### src/rtl/z80_mem_arbiter_if.sv
// CPU, SPI-slave and RAM port-A signals seen by the Z80/ESP32 memory arbiter.
// slave = arbiter side, master = the surrounding system (CPU, SPI slave, RAM).
interface z80_mem_arbiter_if #(
   parameter int ADDR_BITS = 16
);
   logic                 cpu_mreq_n;
   logic                 cpu_wr_n;
   logic [ADDR_BITS-1:0] cpu_addr;
   logic [7:0]           cpu_dout;
   logic [7:0]           cpu_din;

   logic                 spi_wr;
   logic                 spi_rd;
   logic [31:0]          spi_addr;
   logic [7:0]           spi_wdata;
   logic [7:0]           spi_rdata;
   logic                 spi_rvalid;

   logic                 mem_we;
   logic [ADDR_BITS-1:0] mem_addr;
   logic [7:0]           mem_wdata;
   logic [7:0]           mem_rdata;

   modport slave (
      input  cpu_mreq_n, cpu_wr_n, cpu_addr, cpu_dout,
      input  spi_wr, spi_rd, spi_addr, spi_wdata,
      input  mem_rdata,
      output cpu_din, spi_rdata, spi_rvalid,
      output mem_we, mem_addr, mem_wdata
   );

   modport master (
      output cpu_mreq_n, cpu_wr_n, cpu_addr, cpu_dout,
      output spi_wr, spi_rd, spi_addr, spi_wdata,
      output mem_rdata,
      input  cpu_din, spi_rdata, spi_rvalid,
      input  mem_we, mem_addr, mem_wdata
   );
endinterface

### src/rtl/z80_mem_arbiter.sv
// Z80 / ESP32-SPI arbiter for one sync-read RAM port: CPU clock-enable, CPU reset,
// SPI control register, one-entry SPI buffer with bounded deferral and wait-state stall.
module z80_mem_arbiter #(
   parameter int                   ADDR_BITS  = 16,
   parameter int                   DIV_BITS   = 3,
   parameter int                   PWRUP_BITS = 16,
   parameter logic [7:0]           CTRL_PAGE  = 8'hFF,
   parameter logic [7:0]           RAM_PAGE   = 8'h00,
   parameter logic [ADDR_BITS-1:0] ROM_TOP    = 'h4000,
   parameter bit                   ROM_WP     = 1'b1,
   parameter int                   DEFER_MAX  = 4
) (
   input  logic               clk,
   input  logic               reset,
   input  logic               btn_reset_n,
   output logic               cpu_ce,
   output logic               cpu_reset_n,
   output logic               cpu_wait_n,
   output logic [7:0]         ctrl,
   output logic               overrun,
   z80_mem_arbiter_if.slave   bus
);

   localparam int AGE_W = (DEFER_MAX > 1) ? $clog2(DEFER_MAX) : 1;

   typedef enum logic [1:0] {
      S_IDLE,
      S_PEND,
      S_STALL,
      S_ISSUE
   } state_t;

   state_t               state_q, state_d;
   logic [DIV_BITS-1:0]  div_cnt;
   logic [PWRUP_BITS-1:0] pwr_cnt;
   logic                 pwr_sat;
   logic [AGE_W-1:0]     age_q;
   logic                 stalled_q;

   logic                 buf_rd;
   logic [ADDR_BITS-1:0] buf_addr;
   logic [7:0]           buf_data;

   logic [1:0]           vld_pipe;
   logic [7:0]           spi_rdata_q;

   logic                 loading;
   logic [7:0]           spi_page;
   logic                 ram_op, ctrl_wr, op_rd;
   logic                 buf_busy, direct, accept, drop;
   logic                 wp_hit, cpu_wr;
   logic                 rd_issue;
   logic                 spi_addr_unused;

   assign spi_addr_unused = ^bus.spi_addr[23:ADDR_BITS];

   assign loading  = ctrl[1];
   assign spi_page = bus.spi_addr[31:24];
   assign ram_op   = (bus.spi_wr | bus.spi_rd) & (spi_page == RAM_PAGE);
   assign ctrl_wr  = bus.spi_wr & (spi_page == CTRL_PAGE);
   assign op_rd    = bus.spi_rd & ~bus.spi_wr;
   assign buf_busy = (state_q == S_PEND) | (state_q == S_STALL);
   // Loading mode bypasses the buffer only when nothing is queued ahead of the op.
   assign direct   = loading & ram_op & (state_q == S_IDLE);
   assign accept   = ram_op & ~direct & ((state_q == S_IDLE) | (state_q == S_ISSUE));
   assign drop     = ram_op & buf_busy;
   assign wp_hit   = ROM_WP & (bus.cpu_addr < ROM_TOP);
   assign cpu_wr   = ~bus.cpu_mreq_n & ~bus.cpu_wr_n;
   assign pwr_sat  = &pwr_cnt;

   assign cpu_ce         = &div_cnt;
   assign cpu_wait_n     = ~(loading | (state_q == S_STALL) | ((state_q == S_ISSUE) & stalled_q));
   assign bus.cpu_din    = bus.mem_rdata;
   assign bus.spi_rvalid = vld_pipe[1];
   assign bus.spi_rdata  = spi_rdata_q;

   always_comb begin
      state_d = state_q;
      case (state_q)
         S_IDLE:
            if (accept) state_d = (bus.cpu_mreq_n | loading) ? S_ISSUE : S_PEND;
         S_PEND:
            if (bus.cpu_mreq_n | loading)               state_d = S_ISSUE;
            else if (age_q == AGE_W'(DEFER_MAX - 1))    state_d = S_STALL;
         S_STALL:
            state_d = S_ISSUE;
         S_ISSUE:
            if (accept) state_d = (bus.cpu_mreq_n | loading) ? S_ISSUE : S_PEND;
            else        state_d = S_IDLE;
         default:
            state_d = S_IDLE;
      endcase
   end

   always_comb begin
      bus.mem_addr  = bus.cpu_addr;
      bus.mem_wdata = bus.cpu_dout;
      bus.mem_we    = 1'b0;
      rd_issue      = 1'b0;
      if (state_q == S_ISSUE) begin
         bus.mem_addr  = buf_addr;
         bus.mem_wdata = buf_data;
         bus.mem_we    = ~buf_rd;
         rd_issue      = buf_rd;
      end else if (direct) begin
         bus.mem_addr  = bus.spi_addr[ADDR_BITS-1:0];
         bus.mem_wdata = bus.spi_wdata;
         bus.mem_we    = bus.spi_wr;
         rd_issue      = op_rd;
      end else if (!loading) begin
         bus.mem_we    = cpu_wr & ~wp_hit;
      end
      // A reset cycle must never disturb RAM, even with a queued op.
      if (reset) begin
         bus.mem_we = 1'b0;
         rd_issue   = 1'b0;
      end
   end

   always_ff @(posedge clk) begin
      if (reset) begin
         state_q     <= S_IDLE;
         div_cnt     <= '0;
         pwr_cnt     <= '0;
         cpu_reset_n <= 1'b0;
         ctrl        <= '0;
         overrun     <= 1'b0;
         age_q       <= '0;
         stalled_q   <= 1'b0;
         buf_rd      <= 1'b0;
         buf_addr    <= '0;
         buf_data    <= '0;
         vld_pipe    <= '0;
         spi_rdata_q <= '0;
      end else begin
         state_q     <= state_d;
         div_cnt     <= div_cnt + DIV_BITS'(1);
         pwr_cnt     <= pwr_sat ? pwr_cnt : pwr_cnt + PWRUP_BITS'(1);
         cpu_reset_n <= pwr_sat & btn_reset_n & ~ctrl[0];
         stalled_q   <= (state_q == S_STALL);
         if (ctrl_wr) ctrl    <= bus.spi_wdata;
         if (drop)    overrun <= 1'b1;
         if (accept) begin
            age_q    <= '0;
            buf_rd   <= op_rd;
            buf_addr <= bus.spi_addr[ADDR_BITS-1:0];
            buf_data <= bus.spi_wdata;
         end else if (state_q == S_PEND) begin
            age_q <= age_q + AGE_W'(1);
         end
         // Read data returns one clk after issue; capture it into the SPI side a clk later.
         vld_pipe <= {vld_pipe[0], rd_issue};
         if (vld_pipe[0]) spi_rdata_q <= bus.mem_rdata;
      end
   end

endmodule
### src/flat_wrapper.sv
// flat-port wrapper written by rule: the top's interface ports become plain ports
module z80_mem_arbiter_flat 
#(
   parameter int                   ADDR_BITS  = 16,
   parameter int                   DIV_BITS   = 3,
   parameter int                   PWRUP_BITS = 16,
   parameter logic [7:0]           CTRL_PAGE  = 8'hFF,
   parameter logic [7:0]           RAM_PAGE   = 8'h00,
   parameter logic [ADDR_BITS-1:0] ROM_TOP    = 'h4000,
   parameter bit                   ROM_WP     = 1'b1,
   parameter int                   DEFER_MAX  = 4
)
  (clk, reset, btn_reset_n, cpu_ce, cpu_reset_n, cpu_wait_n, ctrl, overrun, bus_cpu_mreq_n, bus_cpu_wr_n, bus_cpu_addr, bus_cpu_dout, bus_spi_wr, bus_spi_rd, bus_spi_addr, bus_spi_wdata, bus_mem_rdata, bus_cpu_din, bus_spi_rdata, bus_spi_rvalid, bus_mem_we, bus_mem_addr, bus_mem_wdata);
  z80_mem_arbiter_if #(.ADDR_BITS(ADDR_BITS)) bus_i ();
  input  logic clk;
  input  logic reset;
  input  logic btn_reset_n;
  output logic cpu_ce;
  output logic cpu_reset_n;
  output logic cpu_wait_n;
  output logic [7:0] ctrl;
  output logic overrun;
  input wire logic [$bits(bus_i.cpu_mreq_n)-1:0] bus_cpu_mreq_n;
  input wire logic [$bits(bus_i.cpu_wr_n)-1:0] bus_cpu_wr_n;
  input wire logic [$bits(bus_i.cpu_addr)-1:0] bus_cpu_addr;
  input wire logic [$bits(bus_i.cpu_dout)-1:0] bus_cpu_dout;
  input wire logic [$bits(bus_i.spi_wr)-1:0] bus_spi_wr;
  input wire logic [$bits(bus_i.spi_rd)-1:0] bus_spi_rd;
  input wire logic [$bits(bus_i.spi_addr)-1:0] bus_spi_addr;
  input wire logic [$bits(bus_i.spi_wdata)-1:0] bus_spi_wdata;
  input wire logic [$bits(bus_i.mem_rdata)-1:0] bus_mem_rdata;
  output wire logic [$bits(bus_i.cpu_din)-1:0] bus_cpu_din;
  output wire logic [$bits(bus_i.spi_rdata)-1:0] bus_spi_rdata;
  output wire logic [$bits(bus_i.spi_rvalid)-1:0] bus_spi_rvalid;
  output wire logic [$bits(bus_i.mem_we)-1:0] bus_mem_we;
  output wire logic [$bits(bus_i.mem_addr)-1:0] bus_mem_addr;
  output wire logic [$bits(bus_i.mem_wdata)-1:0] bus_mem_wdata;
  assign bus_i.cpu_mreq_n = bus_cpu_mreq_n;
  assign bus_i.cpu_wr_n = bus_cpu_wr_n;
  assign bus_i.cpu_addr = bus_cpu_addr;
  assign bus_i.cpu_dout = bus_cpu_dout;
  assign bus_i.spi_wr = bus_spi_wr;
  assign bus_i.spi_rd = bus_spi_rd;
  assign bus_i.spi_addr = bus_spi_addr;
  assign bus_i.spi_wdata = bus_spi_wdata;
  assign bus_i.mem_rdata = bus_mem_rdata;
  assign bus_cpu_din = bus_i.cpu_din;
  assign bus_spi_rdata = bus_i.spi_rdata;
  assign bus_spi_rvalid = bus_i.spi_rvalid;
  assign bus_mem_we = bus_i.mem_we;
  assign bus_mem_addr = bus_i.mem_addr;
  assign bus_mem_wdata = bus_i.mem_wdata;
  z80_mem_arbiter #(.ADDR_BITS(ADDR_BITS), .DIV_BITS(DIV_BITS), .PWRUP_BITS(PWRUP_BITS), .CTRL_PAGE(CTRL_PAGE), .RAM_PAGE(RAM_PAGE), .ROM_TOP(ROM_TOP), .ROM_WP(ROM_WP), .DEFER_MAX(DEFER_MAX)) u_core (.clk(clk), .reset(reset), .btn_reset_n(btn_reset_n), .cpu_ce(cpu_ce), .cpu_reset_n(cpu_reset_n), .cpu_wait_n(cpu_wait_n), .ctrl(ctrl), .overrun(overrun), .bus(bus_i));
endmodule
### config.mk
export PLATFORM = asap7
export DESIGN_NAME = z80_mem_arbiter_flat
export DESIGN_NICKNAME = d
export VERILOG_FILES = /design/src/rtl/z80_mem_arbiter_if.sv /design/src/rtl/z80_mem_arbiter.sv /design/src/flat_wrapper.sv
export SDC_FILE = /design/constraint.sdc
export NUM_CORES = 1
export LEC_CHECK = 0
export ABC_AREA = 1
export BUFFER_PORTS_ARGS = -buffer_cell BUFx2_ASAP7_75t_R
export CAP_MARGIN = 10
export CORE_MARGIN = 0.5
export CORE_UTILIZATION = 49
export CORNER = WC
export DETAILED_ROUTE_END_ITERATION = 12
export GPL_TIMING_DRIVEN = 0
export PLACE_DENSITY = 0.81
export SLEW_MARGIN = 0
export SYNTH_ARGS = -nofsm -noshare
export SYNTH_HDL_FRONTEND = slang
export SYNTH_SLANG_ARGS = --single-unit
### constraint.sdc
# times in ps, capacitances in fF
create_clock -name clk -period 370 [get_ports clk]
set_clock_uncertainty 5 [all_clocks]
set_input_delay 37 -clock clk [delete_from_list [all_inputs] [get_ports clk]]
set_output_delay 37 -clock clk [all_outputs]
set_load 2 [all_outputs]
==> results of run 1 <==
-- worst max path at each step --
stage	from	end	slack (ps)	cells past startpoint
2_1_floorplan	u_core.pwr_cnt[0]	u_core.pwr_cnt[10]	-4	8
3_3_place_gp	u_core.state_q[1]	bus_mem_wdata[0]	-42	7
3_5_place_dp	u_core.state_q[1]	bus_mem_wdata[1]	-49	7
4_1_cts	u_core.ctrl[1]	bus_mem_addr[14]	-96	8
5_1_grt	u_core.ctrl[1]	bus_mem_wdata[1]	-112	8
6_report	u_core.ctrl[1]	bus_mem_wdata[6]	-96	8
-- synthesized netlist by cell type --
| cell | count | area, um2 |
|---|---|---|
| AND2x2 | 32 | 2.80 |
| AND3x1 | 6 | 0.525 |
| AND3x4 | 1 | 0.204 |
| AND4x1 | 1 | 0.102 |
| AO21x1 | 11 | 0.962 |
| AOI21x1 | 101 | 11.8 |
| BUFx12f | 1 | 0.262 |
| BUFx2 | 35 | 2.55 |
| BUFx3 | 6 | 0.525 |
| BUFx4f | 2 | 0.233 |
| BUFx6f | 7 | 1.02 |
| DFFHQNx1 | 69 | 20.1 |
| INVx1 | 63 | 2.76 |
| INVx2 | 2 | 0.117 |
| INVx3 | 1 | 0.0729 |
| INVx4 | 1 | 0.0875 |
| NAND2x1 | 27 | 2.36 |
| NAND2x2 | 4 | 0.583 |
| NAND3x1 | 29 | 4.65 |
| NAND3x2 | 1 | 0.292 |
| NOR2x1 | 24 | 2.10 |
| NOR2x2 | 4 | 0.583 |
| NOR3x2 | 1 | 0.292 |
| OA211x2 | 10 | 1.17 |
| OA21x2 | 3 | 0.306 |
| OAI21x1 | 51 | 5.95 |
| OR2x2 | 1 | 0.0875 |
| OR2x4 | 1 | 0.117 |
| OR3x1 | 6 | 0.525 |
| XNOR2x2 | 5 | 0.802 |
| XOR2x2 | 9 | 1.44 |
-- logic make-up after synthesis --
kind of cell    after synthesis
compound gates              176
simple gates                138
buf+inv                     118
flops                        69
xor+xnor                     14
-- cell type report --
cell class,instances,area [um2]
fillers,561,40.4
well taps,84,2.45
plain buffers,50,5.74
flip-flops and latches,69,20.1
repair buffers,206,17.4
clock buffers,16,2.27
multi-input cells,328,38.8
inverters,67,3.22
-- metrics by stage --
step	total power, W	util, %	hold WS, ps	setup slack (ps)
floorplan	0.000216	-	46.1	-4.42
global placement	0.000239	58.9	78.5	-41.8
detailed placement	0.000239	58.9	80.7	-48.6
CTS	0.000404	66.5	1.54	-95.8
global route	0.000418	69.0	1.17	-112
finish	0.000408	69.0	6.26	-96.3
-- tightest hold or removal path: stages --
cell and delay, ps:
BUFx2 26, NOR2x2 22, AO21x1 28, AOI21x1 13
-- power groups by stage --
stage,registers [W],logic (W),clock network (W)
floorplan,0.000184,0.0000315,0
global placement,0.000185,0.0000539,0
detailed placement,0.000185,0.0000544,0
CTS,0.000177,0.0000730,0.000154
global route,0.000177,0.0000796,0.000161
finish,0.000177,0.0000769,0.000154
-- timing repair --
item,CTS,global route
gates resized for setup,96,30
endpoints found under the setup margin,57,68
pin swaps,22,38
hold endpoints to repair,35,0
gates cloned,7,0
setup buffers,29,21
hold buffers,27,0
-- routing by layer --
| metal | global-route usage, % | up-vias | part of all wire, % |
|---|---|---|---|
| M3 | 24.6 | 324 | 52 |
| M5 | 3.53 | 0 | 2.9 |
| M4 | 3.82 | 79 | 8.2 |
| M2 | 24.5 | 2831 | 37 |
| M7 | 0 | - | 0 |
| M6 | 0 | 0 | 0 |
| M1 | - | 2086 | - |
-- registers in the layout, summed over array words and instances (netlist names), 2 cells and up --
name	flops
u_core.age_q	2
u_core.buf_addr	16
u_core.buf_data	8
u_core.bus.spi_rdata	8
u_core.ctrl	8
u_core.div_cnt	3
u_core.pwr_cnt	16
u_core.state_q	2
u_core.vld_pipe	2
==> flow_metrics.tcl, run 1 <==
set metrics [dict create \
    m4_length_um 122 \
    crit_family "buffers and inverters" \
    r2r-end "u_core.buf_data[2]" \
    synth_comb_area_leader "compound AO/OA/AOI/OAI gates" \
    max_slew_margin_pct 61.9 \
    synthesis.nets 594 \
    fin_nets 810 \
    wire_per_inst_um 1.81 \
    path_clk_slew_ps 34 \
    worstPathRequired_ps 328 \
    p_leak_nw 1360 \
    die_w_um 12.6 \
    power_density_nw_per_um2 4540 \
    ir_worst_vdd_v 0.00233 \
    tritoncts "done" \
    clkLatencyLatePin_ps 92 \
    pwr-share-clk_pct 37.8 \
    crit_path_max_incr_delay_ps 98 \
    synth_compound_area_share_pct 30.8 \
    cts_buffer_depth 2 \
    h-tree-depth 3 \
    drv_cap 0 \
    hold_depth 4 \
    vias 5320 \
    cts-buffers-inserted 9 \
    switchingPower_w 0.000102 \
    p_seq_share_pct 43.4 \
    dieArea_um2 158 \
    cp_num_buf_inv 4 \
    status "complete, but fails checks" \
    worstSetupStartpointType "register" \
    fin_crit_ps 466 \
    rsz0062_at_grt "yes" \
    drive_gt1_share_pct 49.3 \
    path_cells "INVx3, AND3x4, INVx6, NOR2x2, BUFx6f, AOI21x1, AOI21x1, BUFx3" \
    antenna_left 0 \
    grt_pass1_wl_um 2390 \
    viasPerCell 6.49 \
    rows 42 \
    synth_cells 515 \
    stdcell_count 820 \
    worst_setup_path_end_kind "output pin" \
    clkSinkCount 69 \
    dp.cells 722 \
    violations "setup timing" \
    setup_slack_ps -96.3 \
    path_class "reg2out" \
    layout_commonest_cell "BUFx2" \
    drt-initial-drc-count 53 \
    grt_max_degree 12 \
    grt-ovfl-total 0 \
    fin_crit_sh_pct 126 \
    drtPass1Iterations 3 \
    wl_m3_um 774 \
    clockRootBuffer "BUFx4" \
    ys_ff_latch 69 \
    synth_cell_types 31 \
    cp_max_fo 7 \
    avgSynthCellArea_um2 0.127 \
    grt_pass1_vias 5234 \
    synthAdderAreaFrac_pct 0 \
    syn_area_um2 65.4 \
    hold_class "in2reg" \
    maxClockFrequency_ghz 2.14 \
    drc_errors 0 \
    p_comb_share_pct 18.8 \
    yosysSeqAreaShare_pct 30.8 \
    worstMarginPinSlew_ps 122 \
    hpwl_um 1000 \
    final-max-slew-violation-count 0 \
    r2r_slack_ps -25 \
    ys_warn_count 1 \
    portBuffers 123 \
    regToRegStartpoint "u_core.state_q[0]" \
    wl_m2_um 546 \
    critPathSlowestCell "DFFHQNx1" \
    holdCritStartpoint "bus_cpu_mreq_n" \
    die_y_um 12.6 \
    synth-xor-area-share_pct 3.43 \
    ff2ff_path_depth 10 \
    place_congestion 0.576 \
    finalSetupViolCount 55 \
    ioPinCount 133 \
    coreArea_um2 130 \
    worst_ep_arrival_time_ps 424 \
    cp_common_cell "AOI21x1" \
    final_cell_mix "183 x BUFx2, 101 x AOI21x1, 69 x DFFHQNx1, 60 x INVx1, 51 x OAI21x1" \
    wirelength_um 1490 \
    place_area_um2 76.8 \
    hold_viol 0 \
    intPower_w 0.000305 \
    synthSimpleGateAreaFrac_pct 23.3 \
    gr-usage-all-layers_pct 11.6 \
    syn_to_final_growth_pct 37.6 \
    p_sw_share_pct 24.9 \
    min_to "u_core.state_q[1]" \
    n_antenna_cell 0 \
    fin_tns_setup_ps -2938 \
    initial_core_util_pct 50.1 \
    final_cell_area_um2 90.0 \
]
Note: power is estimated with default switching activity, not from simulation.
==> inputs of run 2 (changes only) <==
- SKIP_CTS_REPAIR_TIMING: not set -> 1
==> run 2 against run 1 <==
  * Utilization increased by 0.32 points
  * First-iteration DRC count increased by 11%
  * Critical path depth increased by 1
  * The flow still finishes with violations (setup timing)
  * Via count decreased by 1.8%
  * Worst setup slack got worse by 20 ps
  * Routed wire length decreased by 0.20%
  * Largest power group unchanged
==> flow_metrics.tcl, run 2 (synthesized netlist as in run 1, its figures left out) <==
set metrics [dict create \
    status "complete, but fails checks" \
    violations "setup timing" \
    h-tree-depth 3 \
    critPathSlowestCell "DFFHQNx1" \
    setup_slack_ps -116 \
    wirelength_um 1480 \
    wl_m2_um 537 \
    ir_worst_vdd_v 0.00201 \
    path_cells "INVx3, AND3x4, INVx6, NOR2x2, BUFx6f, BUFx12f, AOI21x1, AOI21x1, BUFx3" \
    place_congestion 0.576 \
    viasPerCell 6.39 \
    hold_class "in2reg" \
    cp_max_fo 10 \
    cp_common_cell "AOI21x1" \
    finalSetupViolCount 55 \
    fin_crit_ps 486 \
    p_leak_nw 1310 \
    cts_buffer_depth 2 \
    vias 5226 \
    clkLatencyLatePin_ps 92 \
    layout_commonest_cell "BUFx2" \
    fin_tns_setup_ps -3668 \
    n_antenna_cell 0 \
    fin_hold_ws_ps 8.79 \
    clockRootBuffer "BUFx4" \
    portBuffers 123 \
    grt_pass1_wl_um 2150 \
    drt-initial-drc-count 59 \
    power_density_nw_per_um2 4510 \
    tritoncts "done" \
    syn_to_final_growth_pct 38.3 \
    worstSetupStartpointType "register" \
    dieArea_um2 158 \
    crit_path_max_incr_delay_ps 101 \
    die_w_um 12.6 \
    m4_length_um 125 \
    rsz0062_at_grt "yes" \
    max_slew_margin_pct 67.3 \
    maxClockFrequency_ghz 2.06 \
    gr-usage-all-layers_pct 10.3 \
    final_cell_mix "188 x BUFx2, 101 x AOI21x1, 69 x DFFHQNx1, 62 x INVx1, 51 x OAI21x1" \
    coreArea_um2 130 \
    grt-ovfl-total 0 \
    rows 42 \
    routed.top_layer "M5" \
    die_y_um 12.6 \
    drtPass1Iterations 4 \
    initial_core_util_pct 50.1 \
    grt_pass1_vias 4834 \
    drive_gt1_share_pct 50.3 \
    antenna_left 0 \
    worst_setup_path_end_kind "output pin" \
    clkSinkCount 69 \
    cts-buffers-inserted 9 \
    fin_nets 808 \
    fin_crit_sh_pct 131 \
    wl_m3_um 786 \
    worstMarginPinSlew_ps 105 \
    hold_viol 0 \
    worst_ep_arrival_time_ps 444 \
    final-max-slew-violation-count 0 \
    grt_max_degree 12 \
    worstPathRequired_ps 328 \
    path_clk_slew_ps 34 \
    path_class "reg2out" \
    reg.largest.list "u_core.buf_addr x16, u_core.pwr_cnt x16" \
    drc_errors 0 \
    ioPinCount 133 \
    drv_cap 0 \
    hpwl_um 1000 \
    wire_per_inst_um 1.81 \
]
[run 2: cell type report]
class / instances / area, um2
multi-input combinational: 328 / 40.3
fill: 554 / 40.0
sequential: 69 / 20.1
timing repair buffer: 204 / 16.5
buffer: 50 / 5.60
inverter: 67 / 3.12
tap: 84 / 2.45
clock buffer: 16 / 2.27
[run 2: metrics by stage]
| step | utilization [%] | cells | cell area [um2] | setup slack (ps) | power, W |
|---|---|---|---|---|---|
| final | 69.3 | 818 | 90.4 | -116 | 0.000408 |
| after global routing | 69.3 | 818 | 90.4 | -131 | 0.000417 |
| after CTS | 60.6 | 738 | 79.1 | -153 | 0.000386 |
| after detailed placement | 58.9 | 722 | 76.8 | -48.6 | 0.000239 |
| after global placement | 58.9 | 722 | 76.8 | -41.8 | 0.000239 |
| after floorplan | - | 515 | 65.4 | -4.42 | 0.000216 |
[run 2: worst paths after layout]
path,from,to,slack (ps),cells after the start
worst max-delay path,u_core.ctrl[1],bus_mem_addr[11],-116,9
worst min-delay path,bus_spi_addr[3],u_core.buf_addr[3],9,4
worst max register to register,u_core.state_q[0],u_core.buf_data[3],-41,10
worst min register to register,u_core.pwr_cnt[15],u_core.pwr_cnt[15],82,1
[run 2: critical path: cells and delay by family, from the launching register on]
kind | cells | cell delay [ps]
buffers and inverters | 5 | 136
and+or+nand+nor | 2 | 67
DFF | 1 | 101
AOI/OAI and AO/OA | 2 | 42
[run 2: per-layer routing]
| metal | global-route usage [%] | vias to the layer above |
|---|---|---|
| M1 | - | 2069 |
| M2 | 22.8 | 2787 |
| M3 | 20.8 | 302 |
| M4 | 3.72 | 68 |
| M5 | 3.06 | 0 |
| M6 | 0 | 0 |
| M7 | 0 | - |
[run 2: report_power, final]
part / switching (W) / internal [W]
clock: 0.0000626 / 0.0000914
sequential: 0.00000164 / 0.000176
combinational: 0.0000387 / 0.0000363
==> inputs of run 3 (changes only) <==
- CORE_UTILIZATION: 49 -> 39
- CTS_BUF_LIST: not set -> BUFx2_ASAP7_75t_R
- PLACE_DENSITY: 0.81 -> 0.68
==> run 3 against run 2 <==
  * First-iteration DRC count increased by 76%
  * Worst setup slack improved by 5.8 ps
  * The run still ends with setup timing unresolved
  * Via count increased by 3.8%
  * Clock power decreased by 44%
  * Hold slack improved by 0.81 ps
  * Routed wire length increased by 3.2%
  * Sequential cell count unchanged
  * Final area decreased by 0.27%
==> flow_metrics.tcl, run 3 (synthesized netlist as in run 1, its figures left out) <==
set metrics [dict create \
    fin_hold_ws_ps 9.60 \
    stdcell_count 871 \
    h-tree-depth 3 \
    drive_gt1_share_pct 50.6 \
    clockRootBuffer "BUFx2" \
    critPathSlowestCell "DFFHQNx1" \
    fillers 829 \
    die_y_um 13.9 \
    final-max-slew-violation-count 0 \
    drc_errors 0 \
    coreArea_um2 164 \
    layout_commonest_cell "BUFx2" \
    final_cell_mix "239 x BUFx2, 101 x AOI21x1, 69 x DFFHQNx1, 62 x INVx1, 51 x OAI21x1" \
    hpwl_um 1070 \
    tritoncts "done" \
    drv_cap 0 \
    n_antenna_cell 0 \
    antenna_left 0 \
    hold_viol 0 \
    initial_core_util_pct 39.9 \
    wire_per_inst_um 1.76 \
    path_cells "INVx3, AND3x4, INVx6, NOR2x2, BUFx6f, AOI21x1, AOI21x1, BUFx3" \
    grt_max_degree 12 \
    path_class "reg2out" \
    worstPathRequired_ps 328 \
    wirelength_um 1530 \
    grt-ovfl-total 0 \
    viasPerCell 6.23 \
    total_power_w 0.000337 \
    reg.largest.list "u_core.buf_addr x16, u_core.pwr_cnt x16" \
    fin_crit_ps 480 \
    ir_worst_vdd_v 0.00143 \
    violations "setup timing" \
    worst_setup_path_end_kind "output pin" \
    gr-usage-all-layers_pct 8.73 \
    dp.cells 732 \
    cts-buffers-inserted 9 \
    vias 5427 \
    fin_nets 851 \
    max_slew_margin_pct 68.0 \
    grt_pass1_wl_um 2160 \
    drtPass1Iterations 3 \
    crit_family "buffers and inverters" \
    place_congestion 0.564 \
    clkSinkCount 69 \
    fin_util_pct 55.1 \
    drt-initial-drc-count 104 \
    cp_max_fo 9 \
    rows 47 \
    path_clk_slew_ps 53 \
    p_leak_nw 1310 \
    clkLatencyLatePin_ps 97 \
    hold_class "in2reg" \
    rsz0062_at_grt "yes" \
    setup_slack_ps -110 \
    worstMarginPinSlew_ps 103 \
    maxClockFrequency_ghz 2.08 \
    ioPinCount 133 \
    dieArea_um2 195 \
    status "complete, but fails checks" \
    r2r_slack_ps -19 \
    portBuffers 123 \
    die_w_um 13.9 \
    cp_num_buf_inv 4 \
    syn_to_final_growth_pct 37.9 \
    worst_ep_arrival_time_ps 438 \
    crit_path_max_incr_delay_ps 106 \
    power_density_nw_per_um2 3740 \
    grt_pass1_vias 4812 \
    worstSetupStartpointType "register" \
    cp_common_cell "AOI21x1" \
    fin_crit_sh_pct 130 \
    finalSetupViolCount 67 \
    cts_buffer_depth 2 \
    fin_tns_setup_ps -3187 \
]
-- run 3: per-stage QoR --
stage / setup slack, ps / instance area (um2)
global placement: -42.5 / 77.1
global route: -135 / 90.2
CTS: -166 / 78.2
finish: -110 / 90.2
detailed placement: -45.7 / 77.1
floorplan: -4.42 / 65.4
-- run 3: final timing paths --
kind	startpoint	depth (start not counted)	to
max	u_core.ctrl[1]	8	bus_mem_wdata[0]
min	bus_spi_wr	5	u_core.vld_pipe[0]
max reg2reg	u_core.pwr_cnt[0]	8	u_core.pwr_cnt[7]
min reg2reg	u_core.pwr_cnt[15]	1	u_core.pwr_cnt[15]
-- run 3: where the power goes --
part | switching, W | internal, W
registers | 0.00000187 | 0.000175
clock network | 0.0000609 | 0.0000253
logic | 0.0000356 | 0.0000373
-- run 3: per-layer routing --
| layer | vias up | wire, um | part of all wire (%) | global-route usage [%] |
|---|---|---|---|---|
| M7 | - | 0 | 0 | 0 |
| M6 | 0 | 0 | 0 | 0 |
| M5 | 0 | 58 | 3.8 | 3.09 |
| M4 | 80 | 124 | 8.1 | 2.62 |
| M3 | 282 | 772 | 50 | 17.5 |
| M2 | 2890 | 576 | 38 | 19.3 |
| M1 | 2175 | - | - | - |
-- run 3: final cells by class --
type / instances / area, um2 / share of cell area (%)
multi-input cells: 329 / 38.0 / 42.1
flip-flops and latches: 69 / 20.1 / 22.3
repair buffers: 246 / 19.9 / 22.0
plain buffers: 50 / 5.28 / 5.85
inverters: 67 / 3.09 / 3.43
well taps: 94 / 2.74 / 3.04
clock buffers: 10 / 0.729 / 0.809
clock inverters: 6 / 0.379 / 0.420
-- run 3: worst min-delay path, stage by stage --
cell,delay [ps]
BUFx2,24
BUFx2,28
INVx1,14
NAND2x1,20
AOI21x1,16
